`config.mk`:
```
export PLATFORM = ihp-sg13g2
export DESIGN_NAME = ch_trigger_stop
export DESIGN_NICKNAME = d
export VERILOG_FILES = /design/src/rtl/ch_trigger_stop.sv
export SDC_FILE = /design/constraint.sdc
export NUM_CORES = 1
export LEC_CHECK = 0
export ABC_AREA = 0
export ABC_CLOCK_PERIOD_IN_PS = 1200
export BUFFER_PORTS_ARGS = -buffer_cell sg13g2_buf_2
export CORE_MARGIN = 20
export CORE_UTILIZATION = 46
export CTS_CLUSTER_SIZE = 5
export DETAILED_ROUTE_END_ITERATION = 6
export PLACE_DENSITY_LB_ADDON = 0.2
export SYNTH_ARGS = -nofsm -noshare
export SYNTH_HDL_FRONTEND = slang
export SYNTH_SLANG_ARGS = --single-unit
```
`constraint.sdc`:
```
create_clock -name FCLK -period 1.2 [get_ports FCLK]
set_input_delay 0.06 -clock FCLK [delete_from_list [all_inputs] [get_ports FCLK]]
set_output_delay 0.06 -clock FCLK [all_outputs]
set_load 0.01 [all_outputs]
```
`src/rtl/ch_trigger_stop.sv`:
```
// ============================================================================
// Module   : ch_trigger_stop (with types_pkg)
// Purpose  : Per-channel trigger acceptance, post-trigger delay and stop-address capture.
// Revision : 1.0 - initial release
// ============================================================================
`default_nettype none

package types_pkg;
    typedef enum logic [2:0] {
        STATE_STOPPED  = 3'd0,
        STATE_INIT     = 3'd1,
        STATE_SAMPLING = 3'd2,
        STATE_READOUT  = 3'd3,
        STATE_CALIB    = 3'd4
    } state_t;
endpackage

module ch_trigger_stop
    import types_pkg::*;
(
    input  logic        FCLK,
    input  logic        RST,
    input  logic        trigger,
    input  logic        INST_START,
    input  state_t      current_state,
    input  logic [9:0]  CE,
    input  logic [7:0]  POST_TRIG_DELAY,
    input  logic        TRIG_CLEAR,
    output logic        TRIG_STOP,
    output logic [9:0]  STOP_ADDR,
    output logic        TRIG_VALID,
    output logic        TRIG_MISSED
);

    localparam logic [1:0] S_IDLE  = 2'd0;
    localparam logic [1:0] S_ARMED = 2'd1;
    localparam logic [1:0] S_DELAY = 2'd2;
    localparam logic [1:0] S_HELD  = 2'd3;

    logic [1:0] r_state;
    logic       r_sync1;
    logic       r_sync2;
    logic       r_sync3;
    logic [7:0] r_cnt;
    logic       r_stop;
    logic       r_valid;
    logic       r_missed;
    logic [9:0] r_stop_addr;

    logic       w_active;
    logic       w_edge;

    assign w_active = !(current_state inside {STATE_STOPPED, STATE_INIT, STATE_READOUT});
    // Rising edge seen on the synchronised trigger; a held-high level yields one edge.
    assign w_edge   = r_sync2 & ~r_sync3;

    always_ff @(posedge FCLK) begin
        if (RST) begin
            r_state     <= S_IDLE;
            r_sync1     <= 1'b0;
            r_sync2     <= 1'b0;
            r_sync3     <= 1'b0;
            r_cnt       <= 8'd0;
            r_stop      <= 1'b0;
            r_valid     <= 1'b0;
            r_missed    <= 1'b0;
            r_stop_addr <= 10'h000;
        end else begin
            r_sync1 <= trigger;
            r_sync2 <= r_sync1;
            r_sync3 <= r_sync2;

            case (r_state)
                S_IDLE: begin
                    if (INST_START && w_active) begin
                        r_state  <= S_ARMED;
                        r_missed <= 1'b0;
                    end
                end
                S_ARMED: begin
                    if (!w_active) begin
                        r_state <= S_IDLE;
                    end else if (w_edge) begin
                        r_state <= S_DELAY;
                        r_cnt   <= POST_TRIG_DELAY;
                    end
                end
                S_DELAY: begin
                    if (w_edge) begin
                        r_missed <= 1'b1;
                    end
                    if (!w_active) begin
                        r_state <= S_IDLE;
                        r_stop  <= 1'b0;
                        r_valid <= 1'b0;
                    end else if (r_cnt == 8'd0) begin
                        r_state     <= S_HELD;
                        r_stop      <= 1'b1;
                        r_valid     <= 1'b1;
                        r_stop_addr <= CE;
                    end else begin
                        r_cnt <= r_cnt - 8'd1;
                    end
                end
                S_HELD: begin
                    if (w_edge) begin
                        r_missed <= 1'b1;
                    end
                    // STOP_ADDR is deliberately kept so readout can still use it after re-arm.
                    if (TRIG_CLEAR || current_state == STATE_INIT) begin
                        r_state <= S_IDLE;
                        r_stop  <= 1'b0;
                        r_valid <= 1'b0;
                    end
                end
                default: begin
                    r_state <= S_IDLE;
                end
            endcase
        end
    end

    assign TRIG_STOP   = r_stop;
    assign TRIG_VALID  = r_valid;
    assign TRIG_MISSED = r_missed;
    assign STOP_ADDR   = r_stop_addr;

endmodule

`default_nettype wire

```
# == After elaboration in Yosys (flattened, before gate mapping) ==
# Cells that the tools add are included.
# Widths: inputs -> output; s select.
# word_totals
elab_cells,61
inputBits,26
regBits,25
# classes
n_bitwise,3
reduce_logical,16
mux,19
n_eq_ne,14
addsub,1
# ops
op,n
$mux 8,4
$pmux 8 s2,1
$mux 2,6
$ne 2x2->1 const B,6
$reduce_and 3->1,3
$logic_not 8->1,1
$pmux 2 s4,1
$sub 8x1->8 const B,1
$ne 3x3->1 const B,2
$reduce_bool 2->1,3
$mux 1,5
$reduce_and 5->1,1
$eq 2x2->1 const B,2
$pmux 1 s2,2
$reduce_and 4->1,1
$eq 3x1->1 const B,1
$eq 3x2->1 const B,1
$logic_not 3->1,1
$reduce_bool 3->1,1
$eq 2x1->1 const B,1
$logic_not 2->1,1
$ne 2x1->1 const B,1
$not 1->1,2
$reduce_or 2->1,1
other kinds (4),4

# == Longest topological paths before layout ==
# logic_depth
ltp_word,6
depth_mapped,6
mapped_depth_nobuf,5

# == Worst setup path after synthesis ==
# Ideal clock, no wire load.
# synth_path
path_kind,reg-to-reg
from,reg r_state[1]
to,reg r_cnt[2]
n_path_buf,1
setup_slack_ps,140
required_time_ps,1083
path_stages_with_launch,7
arrival_time_ps,944
cell_sequence,dfrbpq_1 > buf_16 > nor2b_2 > o21ai_1 > a21o_2 > nor3_1 > a21o_1
# synth_between
elab_chain_cells,3
# synth_rtl
element,line,source
"start, declared",40,logic [1:0] r_state;
"start signal, assigned",59,r_state <= S_IDLE;
"start signal, assigned",76,r_state <= S_ARMED;
"start signal, assigned",82,r_state <= S_IDLE;
$eq 2x2->1 or $eq 2x1->1 (tied branches),73,case (r_state)
$ne 2x2->1 (no line) or $reduce_bool 2->1 (tied branches),n/a,
$reduce_and 5->1 (no line),n/a,
"end signal, assigned",102,r_cnt <= r_cnt - 8'd1;
"end, declared",44,logic [7:0] r_cnt;
# Parallel ways exist; a longest one is shown, timed or not.
# A chain may end at the register's enable or synchronous reset.

# == Final worst setup path ==
# layout_path
from,reg r_cnt[5]
to,reg r_cnt[0]
# layout_between
elab_chain_cells,3
# layout_rtl
element,line,source
$logic_not 8->1,96,end else if (r_cnt == 8'd0) begin
$ne 2x2->1 (no line),n/a,
$reduce_and 5->1 (no line),n/a,
# No other way between the ends.

==> impl_metrics.env <==
export IMPL_timing_slew_headroom=0.896
export IMPL_synth_cells=157
export IMPL_drc=0
export IMPL_leakagePower_uw=0.128
export IMPL_p_comb_frac=0.074
export IMPL_htree_levels=2
export IMPL_diodes=0
export IMPL_io_pins=39
export IMPL_antenna_found_initial=0
export IMPL_yosysSeqAreaShare=0.491
export IMPL_drv_fanout=0
export IMPL_final_nets=262
export IMPL_via_per_inst=5.48
export IMPL_hold_class="input pin to register"
export IMPL_postRouteAntennaNets=0
export IMPL_slowest_stage="or4_1"
export IMPL_place_ws_ns=0.0239
export IMPL_fin_ws_ns=0.0743
export IMPL_syn_area_mm2=0.00250
export IMPL_grt_pass1_wl_um=8170
export IMPL_fp_row_count=18
export IMPL_swShare=0.162
export IMPL_clock_fmax_mhz=888
export IMPL_dp_hpwl_um=4190
export IMPL_grt_start_max_net_pins=9
export IMPL_p_switching_uw=263
export IMPL_synth_area_leaders="dfrbpq_1 49%, a21oi_1 7.6%, nand2_1 7.6%, o21ai_1 5.1%, nor3_1 3.3%"
export IMPL_drv_cap=0
export IMPL_fin_skew_ns=0.00903
export IMPL_period_needed_ns=1.13
export IMPL_finalMaxSlewViolations=0
export IMPL_synthFlopType="dfrbpq_1"
export IMPL_cellPowerDensity_mw_per_mm2=510
export IMPL_yosysWarnings=1
export IMPL_well_tap_count=0
export IMPL_ys_top_cells_by_count="26 x nand2_1, 25 x dfrbpq_1, 21 x a21oi_1"
export IMPL_status="complete, no violations"
export IMPL_path_max_fanout=6
export IMPL_cts_sinks=25
export IMPL_synth_most_common_cell="nand2_1"
export IMPL_finalSetupViolations=0
export IMPL_first_pass_iters=4
export IMPL_cp_required_ns=1.26
export IMPL_io_buffers=38
export IMPL_final_core_util=0.637
export IMPL_numCtsBuffers=5
export IMPL_postSynthAreaPerCell_um2=15.9
export IMPL_wl_per_cell_um=21.9
export IMPL_crit_type="register to register"
export IMPL_clockPowerShare=0.218
export IMPL_path_cells="or4_1, o21ai_1, buf_2, a21oi_2, a221oi_1"
export IMPL_arrival_ns=1.19
export IMPL_critPathMaxStageDelay_ns=0.26
export IMPL_wirelength_um=5180
export IMPL_ys_ff_latch=25
export IMPL_dpl_cell_count=224
export IMPL_cts_hold_fix_buffers=0
export IMPL_root_buffer="buf_4"
export IMPL_hold_viol_final=0
export IMPL_ys_types=27
export IMPL_grt_ovfl_total=0
export IMPL_die_w_um=114
export IMPL_tightest_slew_ns=0.262
export IMPL_cts_tree="done"
export IMPL_instances_no_fill=237
export IMPL_critical_path_top_delay_family="compound AO/OA/AOI/OAI gates"
export IMPL_clkLatencyLatePin_ns=0.20
export IMPL_ir_worst_vdd_uv=6660
export IMPL_end_kind="register"
export IMPL_path_clk_slew_ns=0.06
export IMPL_gp_congestion=0.486
export IMPL_critPathLaunchType="register"
export IMPL_areaGrowthSynthToFinish_pct=27.4
export IMPL_fill_cells=267
export IMPL_crit_buf_inv=1
export IMPL_drt_initial_drc_count=98
export IMPL_initial_core_util=0.500
export IMPL_grt_pass1_vias=1327
export IMPL_yosysTopAreaCellShare=0.491
export IMPL_drive_gt1_frac=0.249
export IMPL_vias=1298
export IMPL_period_share=0.938
export IMPL_yosysTopAreaCell="dfrbpq_1"
export IMPL_power_internal_uw=1360
export IMPL_clock_path_buffers=2
export IMPL_fp_dieH_um=114
export IMPL_track_usage=0.0583
export IMPL_power_frac_seq=0.708
export IMPL_die_area_mm2=0.0129
export IMPL_core_area_mm2=0.00500
[per-stage QoR]
step	TNS [ns]	hold slack (ns)	instance area, µm²	power (µW)
2_1_floorplan	0	0.150	2670	1230
5_1_grt	-0.0242	0.00457	3180	1670
4_1_cts	0	0.00892	3120	1630
3_5_place_dp	0	0.216	3030	1280
6_report	0	0.0135	3180	1620
3_3_place_gp	0	0.214	3030	1270
[layout by cell type, fill, tap and decap left out, types with 2 or more instances in the layout]
cell type | netlist | layout
nand2_1 | 26 | 26
or3_1 | 2 | 2
buf_4 | 0 | 6
nor2b_1 | 7 | 7
nor4_2 | 1 | 2
tiehi | 1 | 25
dfrbpq_1 | 25 | 23
nand2b_1 | 5 | 5
buf_1 | 7 | 14
dfrbpq_2 | 0 | 2
a21o_1 | 2 | 2
nor2_1 | 8 | 8
mux2_2 | 2 | 2
a221oi_1 | 5 | 5
buf_2 | 0 | 40
inv_1 | 5 | 8
o21ai_1 | 14 | 14
a21oi_2 | 2 | 2
a21oi_1 | 21 | 21
and2_1 | 3 | 3
or4_1 | 3 | 3
nor3_1 | 9 | 9
nand3b_1 | 2 | 2
[flip-flops by register name, indices dropped and copies added, names as in the netlist]
| register | count |
|---|---|
| STOP_ADDR | 10 |
| TRIG_MISSED | 1 |
| TRIG_VALID | 1 |
| r_cnt | 8 |
| r_state | 2 |
| r_sync1 | 1 |
| r_sync2 | 1 |
| r_sync3 | 1 |
[final timing paths]
path                              start               endpoint  slack, ns  cells after the start
setup / recovery  r_cnt[5]$_SDFFE_PP0P_  r_cnt[0]$_SDFFE_PP0P_       0.07                      5
hold / removal                  trigger     r_sync1$_SDFF_PP0_       0.01                      2
setup reg to reg  r_cnt[5]$_SDFFE_PP0P_  r_cnt[0]$_SDFFE_PP0P_       0.07                      5
hold reg to reg      r_sync1$_SDFF_PP0_     r_sync2$_SDFF_PP0_       0.26                      1
[power by group through the flow]
stage / Clock (µW) / Sequential (µW) / Combinational, µW
final: 353 / 1150 / 120
after detailed placement: 0 / 1160 / 115
after global placement: 0 / 1160 / 110
after global routing: 393 / 1150 / 133
after floorplan: 0 / 1160 / 67.0
after CTS: 365 / 1150 / 115
[metal layers]
metal	up-vias	GRT usage	routed length, µm
Metal1	701	-	-
Metal5	-	0	0
Metal3	36	0.0792	2010
Metal4	0	0	164
Metal2	561	0.165	3010
[layout make-up]
cell class	instances	area (µm²)	share of cell area
Timing Repair Buffer	56	503	0.158
Clock buffer	5	72.6	0.0228
Sequential cell	25	1230	0.386
Clock inverter	3	16.3	0.00513
Tie cell	25	181	0.0570
Inverter	5	27.2	0.00856
Multi-Input combinational cell	118	1150	0.362
[cell families after synthesis]
kind of cell / synth area share
AND/OR/NAND/NOR: 0.257
AO/OA/AOI/OAI: 0.184
flip-flops: 0.491
buffers and inverters: 0.0494
multiplexers: 0.0160
other: 0.00291
[timing repair]
item,in CTS,in global routing
resized for setup,0,3
setup buffers,0,5
pin swaps,1,4
setup endpoints to repair,1,18
cloned,0,0
Note: power is estimated with default switching activity, not from simulation.
